The PDK used here is IHP SG13G2 with a modified .lib file: the timing, capacitance and power values were changed, while the .lef, .gds and wire RC files are unchanged. All results below are for the modified .lib, and differ from what the original PDK gives.

### config.mk
export PLATFORM = ihp-sg13g2
export DESIGN_NAME = cfa_mem_arbiter_flat
export DESIGN_NICKNAME = d
export VERILOG_FILES = /design/src/rtl/cfa_mem_arbiter_if.sv /design/src/rtl/cfa_mem_arbiter.sv /design/src/flat_wrapper.sv
export SDC_FILE = /design/constraint.sdc
export NUM_CORES = 1
export LEC_CHECK = 0
export ABC_CLOCK_PERIOD_IN_PS = 4500
export BUFFER_PORTS_ARGS = -buffer_cell sg13g2_buf_2
export CAP_MARGIN = 20
export CELL_PAD_IN_SITES_DETAIL_PLACEMENT = 1
export CELL_PAD_IN_SITES_GLOBAL_PLACEMENT = 2
export CORE_MARGIN = 24
export CORE_UTILIZATION = 46
export DETAILED_ROUTE_END_ITERATION = 12
export LIB_FILES = /design/modified/sg13g2_stdcell_typ_1p20V_25C.lib
export PLACE_DENSITY = 0.95
export RECOVER_POWER = 100
export SLEW_MARGIN = 20
export SYNTH_ARGS = -nofsm -noshare
export SYNTH_HDL_FRONTEND = slang
export SYNTH_SLANG_ARGS = --single-unit
### constraint.sdc
create_clock -name clk -period 4.5 [get_ports clk]
set_clock_uncertainty 0.05 [all_clocks]
set_input_delay 0.225 -clock clk [delete_from_list [all_inputs] [get_ports clk]]
set_output_delay 0.225 -clock clk [all_outputs]
set_load 0.03 [all_outputs]
### src/rtl/cfa_mem_arbiter_if.sv
// Bundle between the demosaic engine, the arbiter and the single-port RGB RAM.
// The arbiter takes the slave view; the engine/RAM side takes the master view.
interface cfa_mem_arbiter_if #(
  parameter int addressBitWidth = 17,
  parameter int dataBitWidth    = 12
);
  logic                       rdReq;
  logic [addressBitWidth-1:0] rdAddress;
  logic                       rdGrant;
  logic                       rdValid;
  logic [dataBitWidth-1:0]    rdGreen, rdRed, rdBlue;
  logic [2:0]                 wrEnable;
  logic [addressBitWidth-1:0] wrAddress;
  logic [dataBitWidth-1:0]    wrGreen, wrRed, wrBlue;
  logic                       frameEnd;
  logic                       flushDone;
  logic                       wrFull;
  logic [addressBitWidth-1:0] memAddress;
  logic                       memEn;
  logic [2:0]                 memWe;
  logic [dataBitWidth-1:0]    memWGreen, memWRed, memWBlue;
  logic [dataBitWidth-1:0]    memRGreen, memRRed, memRBlue;

  modport master (
    output rdReq, rdAddress, wrEnable, wrAddress, wrGreen, wrRed, wrBlue, frameEnd,
    output memRGreen, memRRed, memRBlue,
    input  rdGrant, rdValid, rdGreen, rdRed, rdBlue, flushDone, wrFull,
    input  memAddress, memEn, memWe, memWGreen, memWRed, memWBlue
  );

  modport slave (
    input  rdReq, rdAddress, wrEnable, wrAddress, wrGreen, wrRed, wrBlue, frameEnd,
    input  memRGreen, memRRed, memRBlue,
    output rdGrant, rdValid, rdGreen, rdRed, rdBlue, flushDone, wrFull,
    output memAddress, memEn, memWe, memWGreen, memWRed, memWBlue
  );
endinterface

### src/rtl/cfa_mem_arbiter.sv
// Arbitrates one single-port RGB RAM between engine reads and a posted write FIFO,
// with starvation protection for writes and an end-of-frame flush handshake.
module cfa_mem_arbiter #(
  parameter int addressBitWidth = 17,
  parameter int dataBitWidth    = 12,
  parameter int fifoDepth       = 4,
  parameter int starveMax       = 8
) (
  input logic              clk,
  input logic              rst,
  cfa_mem_arbiter_if.slave bus
);
  localparam int ptrW = (fifoDepth > 1) ? $clog2(fifoDepth) : 1;
  localparam int cntW = ptrW + 1;
  localparam int stvW = $clog2(starveMax + 1);

  typedef enum logic [1:0] {RUN, FLUSH, DONE} state_t;
  state_t state;

  logic [addressBitWidth-1:0] fifoAddr  [fifoDepth];
  logic [dataBitWidth-1:0]    fifoGreen [fifoDepth];
  logic [dataBitWidth-1:0]    fifoRed   [fifoDepth];
  logic [dataBitWidth-1:0]    fifoBlue  [fifoDepth];
  logic [2:0]                 fifoWe    [fifoDepth];
  logic [ptrW-1:0]            wrPtr, rdPtr;
  logic [cntW-1:0]            count;
  logic [stvW-1:0]            starve;

  logic                    rdValid_p1;
  logic [dataBitWidth-1:0] rdGreenHold, rdRedHold, rdBlueHold;

  logic push, empty, full, doDrain, doRead;

  assign push  = |bus.wrEnable;
  assign empty = (count == '0);
  assign full  = (count == cntW'(fifoDepth));

  // Drain wins when forced (full, starved, flushing) or when nobody wants to read.
  assign doDrain = !rst && !empty &&
                   (full || (starve == stvW'(starveMax)) || (state == FLUSH) || !bus.rdReq);
  assign doRead  = !rst && bus.rdReq && !doDrain;

  assign bus.rdGrant    = doRead;
  assign bus.memEn      = doDrain | doRead;
  assign bus.memWe      = doDrain ? fifoWe[rdPtr] : 3'b000;
  assign bus.memAddress = doDrain ? fifoAddr[rdPtr] : bus.rdAddress;
  assign bus.memWGreen  = fifoGreen[rdPtr];
  assign bus.memWRed    = fifoRed[rdPtr];
  assign bus.memWBlue   = fifoBlue[rdPtr];
  assign bus.wrFull     = full;
  assign bus.flushDone  = (state == DONE);

  // Write capture: storage only, occupancy is tracked by the control block.
  always_ff @(posedge clk) begin
    if (push) begin
      fifoAddr[wrPtr]  <= bus.wrAddress;
      fifoGreen[wrPtr] <= bus.wrGreen;
      fifoRed[wrPtr]   <= bus.wrRed;
      fifoBlue[wrPtr]  <= bus.wrBlue;
      fifoWe[wrPtr]    <= bus.wrEnable;
    end
  end

  always_ff @(posedge clk) begin
    if (rst) begin
      wrPtr      <= '0;
      rdPtr      <= '0;
      count      <= '0;
      starve     <= '0;
      state      <= RUN;
      rdValid_p1 <= 1'b0;
    end else begin
      if (push)    wrPtr <= wrPtr + 1'b1;
      if (doDrain) rdPtr <= rdPtr + 1'b1;
      case ({push, doDrain})
        2'b10:   count <= count + 1'b1;
        2'b01:   count <= count - 1'b1;
        default: count <= count;
      endcase
      if (doDrain || empty)
        starve <= '0;
      else if (doRead && (starve != stvW'(starveMax)))
        starve <= starve + 1'b1;
      rdValid_p1 <= doRead;
      case (state)
        RUN:     if (bus.frameEnd) state <= FLUSH;
        FLUSH:   if (empty && !push) state <= DONE;
        default: state <= RUN;
      endcase
    end
  end

  // ---- stage p1: RAM data returns the cycle after the read grant ----
  always_ff @(posedge clk) begin
    if (rst) begin
      rdGreenHold <= '0;
      rdRedHold   <= '0;
      rdBlueHold  <= '0;
    end else if (rdValid_p1) begin
      rdGreenHold <= bus.memRGreen;
      rdRedHold   <= bus.memRRed;
      rdBlueHold  <= bus.memRBlue;
    end
  end

  assign bus.rdValid = rdValid_p1;
  assign bus.rdGreen = rdValid_p1 ? bus.memRGreen : rdGreenHold;
  assign bus.rdRed   = rdValid_p1 ? bus.memRRed   : rdRedHold;
  assign bus.rdBlue  = rdValid_p1 ? bus.memRBlue  : rdBlueHold;
endmodule

### src/flat_wrapper.sv
// flat-port wrapper written by rule: the top's interface ports become plain ports
module cfa_mem_arbiter_flat 
#(
  parameter int addressBitWidth = 17,
  parameter int dataBitWidth    = 12,
  parameter int fifoDepth       = 4,
  parameter int starveMax       = 8
)
  (clk, rst, bus_rdReq, bus_rdAddress, bus_wrEnable, bus_wrAddress, bus_wrGreen, bus_wrRed, bus_wrBlue, bus_frameEnd, bus_memRGreen, bus_memRRed, bus_memRBlue, bus_rdGrant, bus_rdValid, bus_rdGreen, bus_rdRed, bus_rdBlue, bus_flushDone, bus_wrFull, bus_memAddress, bus_memEn, bus_memWe, bus_memWGreen, bus_memWRed, bus_memWBlue);
  cfa_mem_arbiter_if #(.addressBitWidth(addressBitWidth), .dataBitWidth(dataBitWidth)) bus_i ();
  input logic clk;
  input logic rst;
  input wire logic [$bits(bus_i.rdReq)-1:0] bus_rdReq;
  input wire logic [$bits(bus_i.rdAddress)-1:0] bus_rdAddress;
  input wire logic [$bits(bus_i.wrEnable)-1:0] bus_wrEnable;
  input wire logic [$bits(bus_i.wrAddress)-1:0] bus_wrAddress;
  input wire logic [$bits(bus_i.wrGreen)-1:0] bus_wrGreen;
  input wire logic [$bits(bus_i.wrRed)-1:0] bus_wrRed;
  input wire logic [$bits(bus_i.wrBlue)-1:0] bus_wrBlue;
  input wire logic [$bits(bus_i.frameEnd)-1:0] bus_frameEnd;
  input wire logic [$bits(bus_i.memRGreen)-1:0] bus_memRGreen;
  input wire logic [$bits(bus_i.memRRed)-1:0] bus_memRRed;
  input wire logic [$bits(bus_i.memRBlue)-1:0] bus_memRBlue;
  output wire logic [$bits(bus_i.rdGrant)-1:0] bus_rdGrant;
  output wire logic [$bits(bus_i.rdValid)-1:0] bus_rdValid;
  output wire logic [$bits(bus_i.rdGreen)-1:0] bus_rdGreen;
  output wire logic [$bits(bus_i.rdRed)-1:0] bus_rdRed;
  output wire logic [$bits(bus_i.rdBlue)-1:0] bus_rdBlue;
  output wire logic [$bits(bus_i.flushDone)-1:0] bus_flushDone;
  output wire logic [$bits(bus_i.wrFull)-1:0] bus_wrFull;
  output wire logic [$bits(bus_i.memAddress)-1:0] bus_memAddress;
  output wire logic [$bits(bus_i.memEn)-1:0] bus_memEn;
  output wire logic [$bits(bus_i.memWe)-1:0] bus_memWe;
  output wire logic [$bits(bus_i.memWGreen)-1:0] bus_memWGreen;
  output wire logic [$bits(bus_i.memWRed)-1:0] bus_memWRed;
  output wire logic [$bits(bus_i.memWBlue)-1:0] bus_memWBlue;
  assign bus_i.rdReq = bus_rdReq;
  assign bus_i.rdAddress = bus_rdAddress;
  assign bus_i.wrEnable = bus_wrEnable;
  assign bus_i.wrAddress = bus_wrAddress;
  assign bus_i.wrGreen = bus_wrGreen;
  assign bus_i.wrRed = bus_wrRed;
  assign bus_i.wrBlue = bus_wrBlue;
  assign bus_i.frameEnd = bus_frameEnd;
  assign bus_i.memRGreen = bus_memRGreen;
  assign bus_i.memRRed = bus_memRRed;
  assign bus_i.memRBlue = bus_memRBlue;
  assign bus_rdGrant = bus_i.rdGrant;
  assign bus_rdValid = bus_i.rdValid;
  assign bus_rdGreen = bus_i.rdGreen;
  assign bus_rdRed = bus_i.rdRed;
  assign bus_rdBlue = bus_i.rdBlue;
  assign bus_flushDone = bus_i.flushDone;
  assign bus_wrFull = bus_i.wrFull;
  assign bus_memAddress = bus_i.memAddress;
  assign bus_memEn = bus_i.memEn;
  assign bus_memWe = bus_i.memWe;
  assign bus_memWGreen = bus_i.memWGreen;
  assign bus_memWRed = bus_i.memWRed;
  assign bus_memWBlue = bus_i.memWBlue;
  cfa_mem_arbiter #(.addressBitWidth(addressBitWidth), .dataBitWidth(dataBitWidth), .fifoDepth(fifoDepth), .starveMax(starveMax)) u_core (.clk(clk), .rst(rst), .bus(bus_i));
endmodule
### ihp-sg13g2_excerpts/config.mk
# From ihp-sg13g2/config.mk (excerpt)
# A value set with ?= is a default, which the design's own settings replace.
export DONT_USE_CELLS += \
sg13g2_lgcp_1 \
sg13g2_sighold \
sg13g2_slgcp_1 \
sg13g2_dfrbp_2
export CORE_MARGIN ?= 17.5
export PLACE_DENSITY ?= 0.65
export MIN_ROUTING_LAYER    ?= Metal2
export MAX_ROUTING_LAYER    ?= Metal5
### ihp-sg13g2_excerpts/tech.lef
# From ihp-sg13g2/lef/sg13g2_tech.lef (excerpt)
LAYER Metal2
  TYPE ROUTING ;
  DIRECTION VERTICAL ;
  PITCH 0.48 ;
  WIDTH 0.20 ;
END Metal2
LAYER Metal3
  TYPE ROUTING ;
  DIRECTION HORIZONTAL ;
  PITCH 0.42 ;
  WIDTH 0.20 ;
END Metal3
LAYER Metal4
  TYPE ROUTING ;
  DIRECTION VERTICAL ;
  PITCH 0.48 ;
  WIDTH 0.20 ;
END Metal4
LAYER Metal5
  TYPE ROUTING ;
  DIRECTION HORIZONTAL ;
  PITCH 0.42 ;
  WIDTH 0.20 ;
END Metal5
# From ihp-sg13g2/lef/sg13g2_stdcell.lef (excerpt)
SITE CoreSite
  CLASS CORE ;
  SIZE 0.48 BY 3.78 ;
END CoreSite
### ihp-sg13g2_excerpts/setRC.tcl
# From ihp-sg13g2/setRC.tcl (excerpt)
# Resistance in kohm and capacitance in pF, per um of wire. Final timing uses extracted values instead.
set_layer_rc -layer Metal2 -resistance 2.53519E-03 -capacitance 1.69121E-04
set_layer_rc -layer Metal3 -resistance 1.54329E-03 -capacitance 1.82832E-04
set_layer_rc -layer Metal4 -resistance 6.31424E-04 -capacitance 1.66454E-04
set_layer_rc -layer Metal5 -resistance 6.84051E-04 -capacitance 8.57431E-05
set_wire_rc -signal -resistance 2.07259E-03 -capacitance 1.73072E-04
set_wire_rc -clock -resistance 2.48603E-03 -capacitance 1.44812E-04
### ihp-sg13g2_excerpts/modified/cells.lib
/* Modified .lib (not the original IHP SG13G2 values) */
/* Excerpt of the modified library that the flow read. It holds, for a selection of cell families,
   the type with the most total area after synthesis of the first run. Some cells of the worst setup
   path after synthesis of the first run are included. Some of that path's arcs have their delay
   table, with only the index points near the path's slews and loads. Where several tables fit an
   arc's edges, the slowest sets its delay; tables that set no delay on this path are left out. The
   other tables are samples, cut to their first index points. Other cells, attributes and tables are
   omitted. */
/* /design/modified/sg13g2_stdcell_typ_1p20V_25C.lib (modified) */
library (sg13g2_stdcell_typ_1p20V_25C) {
  delay_model : table_lookup;
  capacitive_load_unit (1,pf);
  leakage_power_unit : "1pW";
  time_unit : "1ns";
  voltage_unit : "1V";
  nom_voltage : 1.2;
  power_lut_template (POWER_7x7ds1) {
    variable_1 : input_transition_time;
    variable_2 : total_output_net_capacitance;
  }
  lu_table_template (TIMING_DELAY_7x7ds1) {
    variable_1 : input_net_transition;
    variable_2 : total_output_net_capacitance;
  }
  power_lut_template (passive_POWER_7x1ds1) {
    variable_1 : input_transition_time;
  }
  cell (sg13g2_a21oi_1) {
    area : 9.072;
    cell_leakage_power : 81.2787;
    pin (Y) {
      direction : "output";
      function : "!((A1*A2)+B1)";
      timing () {
        related_pin : "A1";
        timing_sense : negative_unate;
        timing_type : combinational;
        cell_rise (TIMING_DELAY_7x7ds1) {
          index_1 ("0.0186, 0.0966, 0.174");
          index_2 ("0.001, 0.0234, 0.039");
          values ( \
            "0.0774018, 0.29486, 0.443414", \
            "0.119869, 0.348417, 0.497671", \
            "0.143115, 0.393446, 0.544599" \
          );
        }
      }
    }
    pin (A1) {
      direction : "input";
      capacitance : 0.00403865;
    }
    pin (A2) {
      direction : "input";
      capacitance : 0.00408632;
    }
    pin (B1) {
      direction : "input";
      capacitance : 0.00385691;
    }
  }
  cell (sg13g2_and2_1) {
    area : 9.072;
    cell_leakage_power : 123.849;
    pin (X) {
      direction : "output";
      function : "(A*B)";
      timing () {
        related_pin : "A";
        timing_sense : positive_unate;
        timing_type : combinational;
        cell_rise (TIMING_DELAY_7x7ds1) {
          index_1 ("0.0186, 0.0966");
          index_2 ("0.001, 0.0234");
          values ( \
            "0.0623196, 0.126977", \
            "0.092578, 0.15815" \
          );
        }
      }
    }
    pin (A) {
      direction : "input";
      capacitance : 0.00279682;
    }
    pin (B) {
      direction : "input";
      capacitance : 0.00278973;
    }
  }
  cell (sg13g2_buf_1) {
    area : 7.2576;
    cell_leakage_power : 57.3648;
    pin (X) {
      direction : "output";
      function : "A";
      timing () {
        related_pin : "A";
        timing_sense : positive_unate;
        timing_type : combinational;
        cell_rise (TIMING_DELAY_7x7ds1) {
          index_1 ("0.0186, 0.0966");
          index_2 ("0.001, 0.0234, 0.039");
          values ( \
            "0.0506949, 0.117621, 0.162069", \
            "0.0846338, 0.152213, 0.196733" \
          );
        }
      }
    }
    pin (A) {
      direction : "input";
      capacitance : 0.00224076;
    }
  }
  cell (sg13g2_buf_2) {
    area : 9.072;
    pin (X) {
      direction : "output";
      function : "A";
      timing () {
        related_pin : "A";
        timing_sense : positive_unate;
        timing_type : combinational;
        cell_rise (TIMING_DELAY_7x7ds1) {
          index_1 ("0.0186, 0.0966, 0.174, 0.3294, 0.6408");
          index_2 ("0.078, 0.1296, 0.216");
          values ( \
            "0.173366, 0.246756, 0.369561", \
            "0.212609, 0.285948, 0.408516", \
            "0.238897, 0.312327, 0.434938", \
            "0.278244, 0.351246, 0.473535", \
            "0.336975, 0.409247, 0.531201" \
          );
        }
      }
    }
    pin (A) {
      direction : "input";
      capacitance : 0.00259307;
    }
  }
  cell (sg13g2_dfrbpq_1) {
    area : 48.9888;
    cell_leakage_power : 428.833;
    pin (Q) {
      direction : "output";
      function : "IQ";
      timing () {
        related_pin : "CLK";
        timing_sense : non_unate;
        timing_type : rising_edge;
        cell_rise (TIMING_DELAY_7x7ds1) {
          index_1 ("0.0186, 0.0966");
          index_2 ("0.001, 0.0234");
          values ( \
            "0.251662, 0.356705", \
            "0.312152, 0.41812" \
          );
        }
      }
    }
    pin (CLK) {
      direction : "input";
      capacitance : 0.0026312;
      internal_power () {
        rise_power (passive_POWER_7x1ds1) {
          index_1 ("0.0186, 0.0966");
          values ( \
            "0.0134771, 0.0130058" \
          );
        }
      }
    }
    pin (D) {
      direction : "input";
      capacitance : 0.00134864;
    }
    pin (RESET_B) {
      direction : "input";
      capacitance : 0.00483233;
    }
    ff (IQ,IQN) {
      clear : "RESET_B'";
      clocked_on : "CLK";
      next_state : "D";
    }
  }
  cell (sg13g2_inv_1) {
    area : 5.4432;
    cell_leakage_power : 57.9629;
    pin (Y) {
      direction : "output";
      function : "!(A)";
      timing () {
        related_pin : "A";
        timing_sense : negative_unate;
        timing_type : combinational;
        cell_rise (TIMING_DELAY_7x7ds1) {
          index_1 ("0.0186, 0.0966");
          index_2 ("0.001, 0.0234");
          values ( \
            "0.0339318, 0.14008", \
            "0.0657251, 0.210175" \
          );
        }
      }
    }
    pin (A) {
      direction : "input";
      capacitance : 0.00266673;
    }
  }
  cell (sg13g2_mux2_1) {
    area : 18.144;
    cell_leakage_power : 142.877;
    pin (X) {
      direction : "output";
      function : "(!S*A0)+(S*A1)";
      internal_power () {
        related_pin : "S";
        rise_power (POWER_7x7ds1) {
          index_1 ("0.0186, 0.0966, 0.174");
          index_2 ("0.001, 0.0234, 0.039");
          values ( \
            "0.0126167, 0.0131457, 0.013184", \
            "0.0124897, 0.012992, 0.0130731", \
            "0.0124464, 0.0128502, 0.0129358" \
          );
        }
      }
    }
    pin (A0) {
      direction : "input";
      capacitance : 0.00269713;
    }
    pin (A1) {
      direction : "input";
      capacitance : 0.00279807;
    }
    pin (S) {
      direction : "input";
      capacitance : 0.0048988;
    }
  }
  cell (sg13g2_mux4_1) {
    area : 38.1024;
    pin (X) {
      direction : "output";
      function : "(A0*(!S0*!S1))+(A1*(S0*!S1))+(A2*(!S0*S1))+(A3*(S0*S1))";
      timing () {
        related_pin : "S0";
        timing_sense : negative_unate;
        timing_type : combinational;
        when : "(A2 * !A3 * S1)";
        cell_fall (TIMING_DELAY_7x7ds1) {
          index_1 ("0.174, 0.3294, 0.6408");
          index_2 ("0.001, 0.0234, 0.039");
          values ( \
            "0.394721, 0.517408, 0.57805", \
            "0.451209, 0.573605, 0.634001", \
            "0.535601, 0.658405, 0.7186" \
          );
        }
      }
    }
    pin (A0) {
      direction : "input";
      capacitance : 0.00269893;
    }
    pin (A1) {
      direction : "input";
      capacitance : 0.00267695;
    }
    pin (A2) {
      direction : "input";
      capacitance : 0.00269762;
    }
    pin (A3) {
      direction : "input";
      capacitance : 0.00275753;
    }
    pin (S0) {
      direction : "input";
      capacitance : 0.00800132;
    }
    pin (S1) {
      direction : "input";
      capacitance : 0.00486751;
    }
  }
  cell (sg13g2_nand3_1) {
    area : 9.072;
    cell_leakage_power : 96.7751;
    pin (Y) {
      direction : "output";
      function : "!(A*B*C)";
      timing () {
        related_pin : "A";
        timing_sense : negative_unate;
        timing_type : combinational;
        cell_rise (TIMING_DELAY_7x7ds1) {
          index_1 ("0.0186, 0.0966, 0.174");
          index_2 ("0.001, 0.0234, 0.039");
          values ( \
            "0.0376593, 0.131399, 0.19496", \
            "0.0724625, 0.194581, 0.260186", \
            "0.0897325, 0.244789, 0.317954" \
          );
        }
      }
    }
    pin (A) {
      direction : "input";
      capacitance : 0.00264939;
    }
    pin (B) {
      direction : "input";
      capacitance : 0.00276873;
    }
    pin (C) {
      direction : "input";
      capacitance : 0.00274084;
    }
  }
  cell (sg13g2_nor2b_1) {
    area : 9.072;
    cell_leakage_power : 100.299;
    pin (Y) {
      direction : "output";
      function : "!(A+!B_N)";
      timing () {
        related_pin : "A";
        timing_sense : negative_unate;
        timing_type : combinational;
        cell_rise (TIMING_DELAY_7x7ds1) {
          index_1 ("0.0186, 0.0966");
          index_2 ("0.001, 0.0234, 0.039");
          values ( \
            "0.0324962, 0.154641, 0.237596", \
            "0.0535938, 0.187091, 0.270152" \
          );
        }
      }
      internal_power () {
        related_pin : "B_N";
        rise_power (POWER_7x7ds1) {
          index_1 ("0.0186, 0.0966");
          index_2 ("0.001, 0.0234");
          values ( \
            "0.00576291, 0.00598382", \
            "0.00563132, 0.00591409" \
          );
        }
      }
    }
    pin (A) {
      direction : "input";
      capacitance : 0.00356665;
    }
    pin (B_N) {
      direction : "input";
      capacitance : 0.00276443;
    }
  }
  cell (sg13g2_o21ai_1) {
    area : 9.072;
    cell_leakage_power : 86.1152;
    pin (Y) {
      direction : "output";
      function : "!((A1+A2)*B1)";
      timing () {
        related_pin : "A1";
        timing_sense : negative_unate;
        timing_type : combinational;
        cell_rise (TIMING_DELAY_7x7ds1) {
          index_1 ("0.0186, 0.0966");
          index_2 ("0.001, 0.0234, 0.039");
          values ( \
            "0.0808782, 0.270589, 0.400491", \
            "0.115371, 0.309799, 0.440043" \
          );
        }
      }
    }
    pin (A1) {
      direction : "input";
      capacitance : 0.00360756;
    }
    pin (A2) {
      direction : "input";
      capacitance : 0.00357444;
    }
    pin (B1) {
      direction : "input";
      capacitance : 0.0034343;
    }
  }
  cell (sg13g2_or2_1) {
    area : 9.072;
    cell_leakage_power : 71.2349;
    pin (X) {
      direction : "output";
      function : "(A+B)";
      timing () {
        related_pin : "A";
        timing_sense : positive_unate;
        timing_type : combinational;
        cell_rise (TIMING_DELAY_7x7ds1) {
          index_1 ("0.0186, 0.0966, 0.174");
          index_2 ("0.001, 0.0234, 0.039");
          values ( \
            "0.0704584, 0.152926, 0.207217", \
            "0.116913, 0.200035, 0.254393", \
            "0.146871, 0.23108, 0.285386" \
          );
        }
      }
    }
    pin (A) {
      direction : "input";
      capacitance : 0.00241938;
    }
    pin (B) {
      direction : "input";
      capacitance : 0.00225118;
    }
  }
  cell (sg13g2_tiehi) {
    area : 7.2576;
    cell_leakage_power : 33.6783;
    pin (L_HI) {
      direction : "output";
      function : "1";
    }
  }
  cell (sg13g2_xnor2_1) {
    area : 14.5152;
    cell_leakage_power : 116.86;
    pin (Y) {
      direction : "output";
      function : "!(A^B)";
      timing () {
        related_pin : "A";
        timing_sense : non_unate;
        timing_type : combinational;
        cell_rise (TIMING_DELAY_7x7ds1) {
          index_1 ("0.0186, 0.0966, 0.174");
          index_2 ("0.001, 0.0234, 0.039");
          values ( \
            "0.0777864, 0.266573, 0.395176", \
            "0.117171, 0.312574, 0.441697", \
            "0.141637, 0.352305, 0.482543" \
          );
        }
      }
    }
    pin (A) {
      direction : "input";
      capacitance : 0.00725211;
    }
    pin (B) {
      direction : "input";
      capacitance : 0.00656392;
    }
  }
}
(results with the modified .lib)
Yosys cells after proc, flatten, opt, wreduce, memory -nomap -nowiden
Memory sizes are Yosys's and may differ from the RTL's. A register that Yosys moved wholly into a read port is not among the register bits.
Cells that the tools add are included.
{"block": "totals", "register_bits": 50, "ramBits": 224, "inputBits": 113, "output_inout_bits": 97, "word_cells": 71, "mem_count": 5}
{"name": "u_core.fifoAddr", "depth": 4, "word_bits": 17, "read_ports": 1, "rd_ports_with_merged_regs": 1, "write_ports": 1, "line": "cfa_mem_arbiter.sv:20", "source": "logic [addressBitWidth-1:0] fifoAddr [fifoDepth];"}
{"name": "u_core.fifoBlue", "depth": 4, "word_bits": 12, "read_ports": 1, "rd_ports_with_merged_regs": 1, "write_ports": 1, "line": "cfa_mem_arbiter.sv:23", "source": "logic [dataBitWidth-1:0] fifoBlue [fifoDepth];"}
{"name": "u_core.fifoGreen", "depth": 4, "word_bits": 12, "read_ports": 1, "rd_ports_with_merged_regs": 1, "write_ports": 1, "line": "cfa_mem_arbiter.sv:21", "source": "logic [dataBitWidth-1:0] fifoGreen [fifoDepth];"}
{"name": "u_core.fifoRed", "depth": 4, "word_bits": 12, "read_ports": 1, "rd_ports_with_merged_regs": 1, "write_ports": 1, "line": "cfa_mem_arbiter.sv:22", "source": "logic [dataBitWidth-1:0] fifoRed [fifoDepth];"}
{"name": "u_core.fifoWe", "depth": 4, "word_bits": 3, "read_ports": 1, "rd_ports_with_merged_regs": 1, "write_ports": 1, "line": "cfa_mem_arbiter.sv:24", "source": "logic [2:0] fifoWe [fifoDepth];"}
{"block": "op_classes", "addsub": 5, "eq_ne": 9, "muxes": 21, "n_bitwise": 1, "reduce_logical": 21}
{"operator": "$mux 12", "count": 3}
{"operator": "$mux 2", "count": 12}
{"operator": "$mux 17", "count": 1}
{"operator": "$logic_and 1x1->1", "count": 6}
{"operator": "$pmux 3 s2", "count": 1}
{"operator": "$logic_not 1->1", "count": 5}
{"operator": "$add 2x1->2 const B", "count": 2}
{"operator": "$add 4x1->4 const B", "count": 1}
{"operator": "$eq 2x1->1 const B", "count": 2}
{"operator": "$eq 2x2->1 const B", "count": 2}
{"operator": "$eq 4x4->1 const B", "count": 1}
{"operator": "$logic_or 1x1->1", "count": 4}
{"operator": "$ne 2x2->1 const B", "count": 2}
{"operator": "$ne 4x4->1 const B", "count": 1}
{"operator": "$pmux 2 s2", "count": 1}
{"operator": "$add 3x1->3 const B", "count": 1}
{"operator": "$eq 3x3->1 const B", "count": 1}
{"operator": "$logic_not 3->1", "count": 1}
{"operator": "$mux 3", "count": 1}
{"operator": "$reduce_or 3->1", "count": 1}
{"operator": "$sub 3x1->3 const B", "count": 1}
{"operator": "$logic_not 2->1", "count": 1}
{"operator": "$mux 1", "count": 2}
{"operator": "$reduce_and 2->1", "count": 1}
{"operator": "other kinds (3)", "count": 3}

Longest topological paths before layout
Gate-level depths: netlist of the first run.
{"block": "depth", "depth_word": 8, "mapped_depth": 8, "mapped_depth_nobuf": 4}

Worst setup path after synthesis of the first run
OpenSTA, ideal clock, no wires.
{"block": "synth_path", "path_type": "register -> output", "startpoint": "register with a tool-made name", "endpoint": "output bus_memWGreen[10]", "arrival_time_ns": 1.589, "required_ns": 4.225, "slack_ns": 2.636, "stages_incl_launch_ff": 6, "path_buffers": 4, "cell_sequence": "dfrbpq_1 > buf_1 > buf_2 > buf_2 > buf_2 > mux4_1"}
{"element": "end: declaration", "line": "flat_wrapper.sv:34", "source": "output wire logic [$bits(bus_i.memWGreen)-1:0] bus_memWGreen;"}

Final worst setup path of the first run
{"block": "layout_path", "startpoint": "register u_core.state[1]", "endpoint": "output bus_memAddress[0]"}
{"block": "layout_via", "elab_chain_cells": 5}
{"element": "start: declaration", "line": "cfa_mem_arbiter.sv:18", "source": "state_t state;"}
{"element": "start signal: assignment", "line": "cfa_mem_arbiter.sv:70", "source": "state <= RUN;"}
{"element": "start signal: assignment", "line": "cfa_mem_arbiter.sv:86", "source": "RUN: if (bus.frameEnd) state <= FLUSH;"}
{"element": "start signal: assignment", "line": "cfa_mem_arbiter.sv:87", "source": "FLUSH: if (empty && !push) state <= DONE;"}
{"element": "$eq 2x1->1", "line": "cfa_mem_arbiter.sv:40", "source": "(full || (starve == stvW'(starveMax)) || (state == FLUSH) || !bus.rdReq);"}
{"element": "$logic_or 1x1->1 (2 in series)", "line": "cfa_mem_arbiter.sv:40"}
{"element": "$logic_and 1x1->1", "line": "cfa_mem_arbiter.sv:39", "source": "assign doDrain = !rst && !empty &&"}
{"element": "$mux 17", "line": "cfa_mem_arbiter.sv:46", "source": "assign bus.memAddress = doDrain ? fifoAddr[rdPtr] : bus.rdAddress;"}
{"element": "end: declaration", "line": "flat_wrapper.sv:31", "source": "output wire logic [$bits(bus_i.memAddress)-1:0] bus_memAddress;"}
Every way passes these cells.

Cells and area after synthesis of the first run, for the excerpt's cell types
{"lib_cell": "dfrbpq_1", "count": 276, "total_area_um2": 13520.9}
{"lib_cell": "mux2_1", "count": 283, "total_area_um2": 5134.8}
{"lib_cell": "mux4_1", "count": 56, "total_area_um2": 2133.7}
{"lib_cell": "nor2b_1", "count": 43, "total_area_um2": 390.1}
{"lib_cell": "buf_1", "count": 43, "total_area_um2": 312.1}
{"lib_cell": "buf_2", "count": 18, "total_area_um2": 163.3}
{"lib_cell": "a21oi_1", "count": 8, "total_area_um2": 72.6}
{"lib_cell": "nand3_1", "count": 7, "total_area_um2": 63.5}
{"lib_cell": "and2_1", "count": 6, "total_area_um2": 54.4}
{"lib_cell": "inv_1", "count": 8, "total_area_um2": 43.5}
{"lib_cell": "xnor2_1", "count": 3, "total_area_um2": 43.5}
{"lib_cell": "or2_1", "count": 2, "total_area_um2": 18.1}
{"lib_cell": "o21ai_1", "count": 1, "total_area_um2": 9.1}
{"lib_cell": "tiehi", "count": 1, "total_area_um2": 7.3}
{"lib_cell": "types not in the excerpt (15)", "count": 46, "total_area_um2": 471.7}
{"lib_cell": "total", "count": 801, "total_area_um2": 22438.7}

Slew, load and delay along the worst setup path after synthesis of the first run
OpenSTA, ideal clock, no wires.
{"block": "synth_path_start", "path_type": "register -> output", "launch_clk_at_ns": 0.0000}
{"lib_cell": "dfrbpq_1", "pins": "CLK -> Q", "edge_in_out": "rise -> rise", "input_transition_ns": 0.0000, "fanout": 1, "load_pF": 0.0023, "cell_delay_ns": 0.2432, "t_out_ns": 0.2432}
{"lib_cell": "buf_1", "pins": "A -> X", "edge_in_out": "rise -> rise", "input_transition_ns": 0.0355, "fanout": 2, "load_pF": 0.0049, "cell_delay_ns": 0.0697, "t_out_ns": 0.3129}
{"lib_cell": "buf_2", "pins": "A -> X", "edge_in_out": "rise -> rise", "input_transition_ns": 0.0316, "fanout": 10, "load_pF": 0.0885, "cell_delay_ns": 0.1948, "t_out_ns": 0.5077}
{"lib_cell": "buf_2", "pins": "A -> X", "edge_in_out": "rise -> rise", "input_transition_ns": 0.1920, "fanout": 10, "load_pF": 0.0885, "cell_delay_ns": 0.2583, "t_out_ns": 0.7660}
{"lib_cell": "buf_2", "pins": "A -> X", "edge_in_out": "rise -> rise", "input_transition_ns": 0.1928, "fanout": 10, "load_pF": 0.0954, "cell_delay_ns": 0.2683, "t_out_ns": 1.0343}
{"lib_cell": "mux4_1", "pins": "S0 -> X", "edge_in_out": "rise -> fall", "input_transition_ns": 0.2069, "fanout": 1, "load_pF": 0.0300, "cell_delay_ns": 0.5550, "t_out_ns": 1.5893}
{"block": "synth_capture", "arrival_time_ns": 1.5893, "required_ns": 4.2250, "slack_ns": 2.6357}

(results with the modified .lib)
==> flow_summary.ini, run 1 <==
[timing]
worst_pin_slew_ns = 0.737
setup_tns_ns = 0
setup_viol = 0
maxSlewHeadroom_pct = 70.6
fmax_ghz = 0.295
maxSlewViolCount = 0
fanout_violations = 0
min_period_ns = 3.39
hold_violations = 0
rsz0062_at_grt = no
finalCritPeriodShare_pct = 75.4
whs_ns = 0.140

[synthesis]
synth_top_cell_by_area = dfrbpq_1
synth.avg_cell_area_sq_um = 28.0
syn_inst = 801
ys_seq_area_share_pct = 60.3
synth_area_sq_mm = 0.0224
yosysTopAreaCellShare_pct = 60.3
synth.area.top_cells = dfrbpq_1 60%, mux2_1 23%, mux4_1 9.5%, nor2b_1 1.7%, buf_1 1.4%
yosys_warnings = 1
synth_seq_cells = 276
synth.distinct_cells = 29

[hold_path]
hp-class = in2reg

[pwr]
netSwitchingPower_w = 0.00199
p_per_area_mw_per_mm2 = 384
clockPowerShare_pct = 24.1
power.share.switching_pct = 18.4
vdd_drop_max_mv = 4.60
p_int_w = 0.00884
combinationalPowerShare_pct = 24.1
total_power_w = 0.0108
p_seq_share_pct = 51.8
total_leakage_power_nw = 785

[floorplan]
die_w_microns = 269
num_tap_cells = 0
rows = 57
start_util_pct = 47.2
die_y_microns = 269
fp.dieArea_sq_mm = 0.0723
ios = 210
core-area_sq_mm = 0.0476

[clock_network]
cts_max_path_buffers = 3
ctsHoldBuffers = 0
cts_buffers = 44
htreeDepth = 3
clkTransAtPathRegs_ns = 0.03
cts_tree = done
clock_tree.root_cell = buf_8
cts_num_sinks = 276
ctsResizeCount = 0
clock_latency_ns = 0.31
cts_setup_buffers = 0

[drt]
detail-route-antenna-nets = 0
wl_per_cell_microns = 32.4
vias = 7417
dr.pass1.iters = 4
viasPerCell = 5.53
drt_iter0_drc = 228
drc = 0
routed_wl_microns = 43500

[critical_path]
required_ns = 4.22
critPathKind = reg2out
rrSetupSlack_ns = 2.14
cp_max_fo = 8
worstSetupEndpointType = output pin
arrival_ns = 3.12
crit_path_start_kind = flip-flop

[layout]
area_growth_pct = 25.6
num_antenna_cells = 0
drive_gt1_share_pct = 12.1
fill_cells = 2746
fin_nets = 1451

[global_route]
grt_max_degree = 9
use_metal3_pct = 13.1
grt_util_all_layers_pct = 7.87
grt_use_metal4_pct = 0
use_metal2_pct = 18.9
antenna_found_initial = 0
grt_pass1_wl_microns = 65800
grt_busiest_layer = Metal2
overflow = 0
grt_pass1_vias = 8625

[placement]
dp_hpwl_microns = 33300
gp_congestion = 0.565
portBuffers = 209

[run_status]
status = complete, no violations

[job]
maxCapViolCount = 0
cell type report:
class	count	area [sq um]	share of cell area, %
flip-flops and latches	276	13500	48.0
clock buffers	49	2030	7.19
repair buffers	280	2240	7.93
clock inverters	1	10.9	0.0386
multi-input cells	452	8340	29.6
tie cells	276	2000	7.11
inverters	8	43.5	0.155
power by group through the flow:
stage               Clock (W)  Sequential, W  Combinational, W
floorplan                   0        0.00552           0.00212
global placement            0        0.00563           0.00271
detailed placement          0        0.00565           0.00273
CTS                   0.00264        0.00563           0.00275
global route          0.00273        0.00568           0.00278
finish                0.00261        0.00562           0.00261
layout by cell type (no fill, tap or decap):
cell type	n
mux4_1	56
buf_16	40
buf_8	9
nand3_1	7
or3_1	1
and3_1	2
nand2_1	5
buf_2	112
o21ai_1	1
nor3_1	7
or2_1	2
inv_4	1
and2_1	6
inv_1	8
nor2b_1	43
nand4_1	1
and4_1	3
nand2b_1	1
or4_1	1
nor3_2	1
a221oi_1	2
nor2_1	15
tiehi	276
buf_1	168
dfrbpq_1	276
a21oi_1	9
nor4_1	1
xnor2_1	3
a21o_1	2
mux2_1	283
cells in the mapped netlist, drive strengths merged:
cell      n
nand2     5
or2       2
nor3      8
o21ai     1
buf      64
nand4     1
or4       1
dfrbpq  276
a21o      2
xnor2     3
a21oi     9
nor4      1
mux4     56
mux2    283
tiehi     1
a221oi    2
and2      6
nor2     15
nand3     7
nand2b    1
and4      3
or3       1
and3      2
inv       8
nor2b    43
final timing paths:
path / startpoint / end / cells after the start
max: u_core.state[1] / bus_memAddress[0] / 7
min: bus_frameEnd / u_core.state[0] / 3
max reg2reg: u_core.state[1] / u_core.rdPtr[0] / 5
min reg2reg: u_core.state[1] / u_core.state[0] / 2
registers in the layout, summed over array words and instances (netlist names), named ones only:
register	count
u_core.bus.rdValid	1
u_core.count	3
u_core.fifoRed	48
u_core.fifoAddr	68
u_core.starve	4
u_core.fifoWe	12
u_core.state	2
u_core.rdBlueHold	12
u_core.rdGreenHold	12
u_core.rdPtr	2
u_core.wrPtr	2
u_core.rdRedHold	12
u_core.fifoBlue	48
u_core.fifoGreen	48
cells by family (layout without fill, tap and decap cells):
group | after synthesis | count (layout) | synth area share (%)
compound gates | 14 | 14 | 0.671
flops | 276 | 276 | 60.3
xor+xnor | 3 | 3 | 0.194
other cells | 1 | 276 | 0.0323
simple gates | 96 | 96 | 3.95
mux | 339 | 339 | 32.4
buf+inv | 72 | 338 | 2.51
per-layer routing:
metal	part of all wire, %	routed length (microns)	up-vias
Metal3	46	20000	26
Metal2	54	23300	3384
Metal4	0.42	181	0
Metal1	-	-	4007
Metal5	0	0	-
metrics by stage:
stage	instance area, sq um	util [%]	std cells	setup slack [ns]
after floorplan	24400	-	1076	2.64
after global placement	26300	55.3	1292	1.60
after detailed placement	26300	55.3	1292	1.44
after CTS	28400	59.6	1342	1.07
after global routing	28200	59.2	1342	0.794
final	28200	59.2	1342	1.11
worst max-delay path: stages (launching register included):
cell	delay (ns)
dfrbpq_1	0.31
inv_1	0.12
a221oi_1	0.62
a21oi_1	0.75
buf_1	0.29
buf_1	0.25
mux2_1	0.28
buf_1	0.18
(Power assumes the default switching activity.)
==> run 2: changes to the inputs <==
--- a/config.mk
+++ b/config.mk
@@ -5,16 +5,16 @@
 export SDC_FILE = /design/constraint.sdc
 export NUM_CORES = 1
 export LEC_CHECK = 0
-export ABC_CLOCK_PERIOD_IN_PS = 4500
+export ABC_CLOCK_PERIOD_IN_PS = 3400
 export BUFFER_PORTS_ARGS = -buffer_cell sg13g2_buf_2
 export CAP_MARGIN = 20
 export CELL_PAD_IN_SITES_DETAIL_PLACEMENT = 1
 export CELL_PAD_IN_SITES_GLOBAL_PLACEMENT = 2
 export CORE_MARGIN = 24
-export CORE_UTILIZATION = 46
+export CORE_UTILIZATION = 42
 export DETAILED_ROUTE_END_ITERATION = 12
 export LIB_FILES = /design/modified/sg13g2_stdcell_typ_1p20V_25C.lib
-export PLACE_DENSITY = 0.95
+export PLACE_DENSITY = 0.91
 export RECOVER_POWER = 100
 export SLEW_MARGIN = 20
 export SYNTH_ARGS = -nofsm -noshare
==> constraint.sdc (replaced) <==
create_clock -name clk -period 3.4 [get_ports clk]
set_clock_uncertainty 0.05 [all_clocks]
set_input_delay 0.17 -clock clk [delete_from_list [all_inputs] [get_ports clk]]
set_output_delay 0.17 -clock clk [all_outputs]
set_load 0.03 [all_outputs]
(results with the modified .lib)
==> flow_summary.ini, run 2 (synthesized netlist as in run 1, its figures left out) <==
[global_route]
use_metal2_pct = 16.8
overflow = 0
grt_pass1_wl_microns = 63700
use_metal3_pct = 12.1
grt_pass1_vias = 8447
grt_util_all_layers_pct = 7.11
grt_busiest_layer = Metal2
grt_use_metal4_pct = 0
antenna_found_initial = 0
grt_max_degree = 9

[critical_path]
critPathKind = reg2out
arrival_ns = 2.77
worstSetupEndpointType = output pin
rr_startpoint = u_core.state[1]
required_ns = 3.18
rrSetupSlack_ns = 1.11
rr_worst_depth = 5
cp_max_fo = 8
crit_path_start_kind = flip-flop

[clock_network]
clock_latency_ns = 0.31
cts_num_sinks = 276
ctsResizeCount = 0
clock_tree.root_cell = buf_8
cts_max_path_buffers = 3
cts_tree = done
htreeDepth = 3
cts_setup_buffers = 0
cts_buffers = 44
clkTransAtPathRegs_ns = 0.03
ctsHoldBuffers = 1

[floorplan]
die_y_microns = 279
die_w_microns = 279
ios = 210
fp.dieArea_sq_mm = 0.0779
core-area_sq_mm = 0.0524
start_util_pct = 42.9
num_tap_cells = 0
rows = 60

[hold_path]
hp-start = bus_frameEnd
hp-class = in2reg
hold_path_end = u_core.state[0]
min_path_cells = 3

[timing]
worst_pin_slew_ns = 0.706
setup_tns_ns = 0
maxSlewHeadroom_pct = 71.9
min_period_ns = 2.99
fmax_ghz = 0.335
setup_viol = 0
maxSlewViolCount = 0
finalCritPeriodShare_pct = 87.8
rsz0062_at_grt = no
hold_violations = 0
fanout_violations = 0

[placement]
portBuffers = 209
gp_congestion = 0.571
dp_hpwl_microns = 33500
place_inst = 1289

[drt]
vias = 7378
wl_per_cell_microns = 31.8
drt_iter0_drc = 197
viasPerCell = 5.51
dr.pass1.iters = 4
detail-route-antenna-nets = 0
routed_wl_microns = 42600
drc = 0

[layout]
fin_nets = 1449
mostFrequentLayoutCells = 283 x mux2_1, 276 x dfrbpq_1, 276 x tiehi
drive_gt1_share_pct = 12.4
final_common_cell = mux2_1
area_growth_pct = 25.6
num_antenna_cells = 0
instances_no_fill = 1340
top_register = u_core.fifoAddr
largest_reg_flops = 68

[pwr]
p_per_area_mw_per_mm2 = 508
total_leakage_power_nw = 957
vdd_drop_max_mv = 5.23

[job]
maxCapViolCount = 0

[run_status]
status = complete, no violations
[run 2: stage by stage]
stage	cell area (sq um)	hold slack [ns]	power, W	setup slack (ns)	util (%)
2_1_floorplan	24400	0.294	0.0101	1.56	-
3_3_place_gp	26300	0.343	0.0110	0.859	50.2
3_5_place_dp	26300	0.345	0.0111	0.754	50.2
4_1_cts	28400	0.0670	0.0146	0.390	54.2
5_1_grt	28200	0.0776	0.0148	0.0346	53.8
6_report	28200	0.0832	0.0143	0.414	53.8
[run 2: worst max-delay path by stage]
| stage | startpoint | to | slack [ns] | depth (start not counted) |
|---|---|---|---|---|
| 2_1_floorplan | u_core.state[1] | u_core.count[1] | 1.56 | 5 |
| 3_3_place_gp | u_core.state[1] | bus_memAddress[5] | 0.86 | 6 |
| 3_5_place_dp | u_core.state[1] | bus_memAddress[5] | 0.75 | 6 |
| 4_1_cts | u_core.state[1] | bus_memAddress[5] | 0.39 | 6 |
| 5_1_grt | u_core.state[1] | bus_memAddress[6] | 0.03 | 6 |
| 6_report | u_core.state[1] | bus_memAddress[6] | 0.41 | 6 |
[run 2: where the power goes]
part           switching [W]  total, W  internal [W]
clock network       0.000932   0.00344       0.00251
registers           0.000363   0.00742       0.00706
logic                0.00132   0.00346       0.00214
[run 2: area by class of cell]
type | count | area [sq um]
inverters | 8 | 43.5
fillers | 3119 | 24200
clock inverters | 1 | 10.9
multi-input cells | 452 | 8340
tie cells | 276 | 2000
repair buffers | 278 | 2240
flip-flops and latches | 276 | 13500
clock buffers | 49 | 2030
[run 2: layer usage]
layer | share of wire (%) | routed length [microns]
Metal2 | 53 | 22400
Metal3 | 47 | 20100
Metal4 | 0.31 | 134
Metal5 | 0 | 0
[run 2: critical path, cell delays in order (launching register included)]
cell,delay (ns)
dfrbpq_1,0.31
inv_1,0.12
a221oi_1,0.58
a21oi_1,0.72
buf_1,0.30
mux2_1,0.27
buf_1,0.16
==> run 3: changes to the inputs <==
--- a/config.mk
+++ b/config.mk
@@ -11,10 +11,10 @@
 export CELL_PAD_IN_SITES_DETAIL_PLACEMENT = 1
 export CELL_PAD_IN_SITES_GLOBAL_PLACEMENT = 2
 export CORE_MARGIN = 24
-export CORE_UTILIZATION = 42
+export CORE_UTILIZATION = 35
 export DETAILED_ROUTE_END_ITERATION = 12
 export LIB_FILES = /design/modified/sg13g2_stdcell_typ_1p20V_25C.lib
-export PLACE_DENSITY = 0.91
+export PLACE_DENSITY = 0.79
 export RECOVER_POWER = 100
 export SLEW_MARGIN = 20
 export SYNTH_ARGS = -nofsm -noshare
(results with the modified .lib)
==> flow_summary.ini, run 3 (synthesized netlist as in run 1, its figures left out) <==
[run_status]
status = complete, no violations

[critical_path]
crit_path_start_kind = flip-flop
critPathKind = reg2out
required_ns = 3.18
worstSetupEndpointType = output pin
cp_max_fo = 8
arrival_ns = 2.64

[clock_network]
cts_num_sinks = 276
cts_setup_buffers = 0
cts_tree = done
ctsResizeCount = 0
cts_buffers = 44
clock_latency_ns = 0.31
clkTransAtPathRegs_ns = 0.03
ctsHoldBuffers = 0
cts_max_path_buffers = 3
htreeDepth = 3
clock_tree.root_cell = buf_8

[global_route]
antenna_found_initial = 0
grt_util_all_layers_pct = 6.38
grt_use_metal4_pct = 0
use_metal2_pct = 15.1
use_metal3_pct = 10.8
grt_busiest_layer = Metal2
overflow = 0
grt_max_degree = 9
grt_pass1_vias = 8687
grt_pass1_wl_microns = 66300

[drt]
routed_wl_microns = 44100
drc = 0
detail-route-antenna-nets = 0
drt_iter0_drc = 250
wl_per_cell_microns = 32.9
vias = 7261
viasPerCell = 5.41
dr.pass1.iters = 4

[timing]
finalCritPeriodShare_pct = 84.1
maxSlewHeadroom_pct = 73.9
fanout_violations = 0
setup_tns_ns = 0
finalWorstSetupSlack_ns = 0.540
setup_viol = 0
rsz0062_at_grt = no
maxSlewViolCount = 0
worst_pin_slew_ns = 0.655
min_period_ns = 2.86
fmax_ghz = 0.350
hold_violations = 0

[layout]
regArea_sq_mm = 0.0135
area_growth_pct = 25.6
largest_reg_flops = 68
instances_no_fill = 1343
final_common_cell = mux2_1
fin_nets = 1452
multi_input_area_sq_mm = 0.00834
fill_cells = 3959
final_util_pct = 44.7
drive_gt1_share_pct = 12.4
top_register = u_core.fifoAddr
design_area_sq_mm = 0.0282
num_antenna_cells = 0
mostFrequentLayoutCells = 283 x mux2_1, 276 x dfrbpq_1, 276 x tiehi

[job]
maxCapViolCount = 0

[pwr]
clockPowerShare_pct = 24.2
total_leakage_power_nw = 1350
p_per_area_mw_per_mm2 = 509
power.share.switching_pct = 18.5
vdd_drop_max_mv = 7.38
combinationalPowerShare_pct = 24.1
netSwitchingPower_w = 0.00265
p_int_w = 0.0117
p_seq_share_pct = 51.7

[placement]
gp_congestion = 0.562
postPlaceCellArea_sq_mm = 0.0264
place_inst = 1293
portBuffers = 209
dp_slack_ns = 0.790
dp_hpwl_microns = 34300

[floorplan]
start_util_pct = 35.6
core-area_sq_mm = 0.0631
rows = 66
fp.dieArea_sq_mm = 0.0907
num_tap_cells = 0
die_y_microns = 301
ios = 210
die_w_microns = 301

[hold_path]
hp-class = in2reg
[run 3: cell count changes in the layout (fill, tap and decap cells not counted), sizes merged]
cell | previous run | this run
buf | 326 | 330
dlygate4sd3 | 1 | 0
[run 3: power groups by stage]
stage / combinational [W] / clock (W) / sequential [W]
after detailed placement: 0.00365 / 0 / 0.00749
after global routing: 0.00372 / 0.00365 / 0.00752
after global placement: 0.00362 / 0 / 0.00747
after floorplan: 0.00280 / 0 / 0.00730
final: 0.00346 / 0.00347 / 0.00743
after CTS: 0.00367 / 0.00353 / 0.00745
[run 3: worst max-delay path, cell delays in order (launching register included)]
cell and delay [ns]:
dfrbpq_1 0.32, inv_1 0.12, a221oi_1 0.49, a21oi_1 0.69, buf_1 0.28, mux2_1 0.27
buf_1 0.17
[run 3: final cells by class]
cell class,instances,share of cell area (%)
clock inverter,1,0.0386
tie,276,7.11
clock buffer,49,7.19
multi-input combinational,452,29.6
inverter,8,0.154
timing repair buffer,281,7.98
sequential,276,48.0
[run 3: final timing paths]
kind,to,slack [ns],startpoint,cells past startpoint
setup / recovery,bus_memAddress[0],0.54,u_core.state[1],6
hold reg to reg,u_core.state[1],0.46,u_core.state[0],1
setup reg to reg,u_core.starve[3],1.23,u_core.count[0],4
hold / removal,u_core.state[0],0.06,bus_frameEnd,3
[run 3: metrics by stage]
step                      hold WS, ns  total power (W)
after floorplan                 0.294           0.0101
after global placement          0.377           0.0111
after detailed placement        0.381           0.0111
after CTS                      0.0282           0.0146
after global routing           0.0238           0.0149
final                          0.0633           0.0144
[run 3: layer usage]
layer,part of all wire (%),routed length (microns),up-vias
Metal2,53,23400,3251
Metal1,-,-,4004
Metal5,0,0,-
Metal4,0.097,43,0
Metal3,47,20700,6
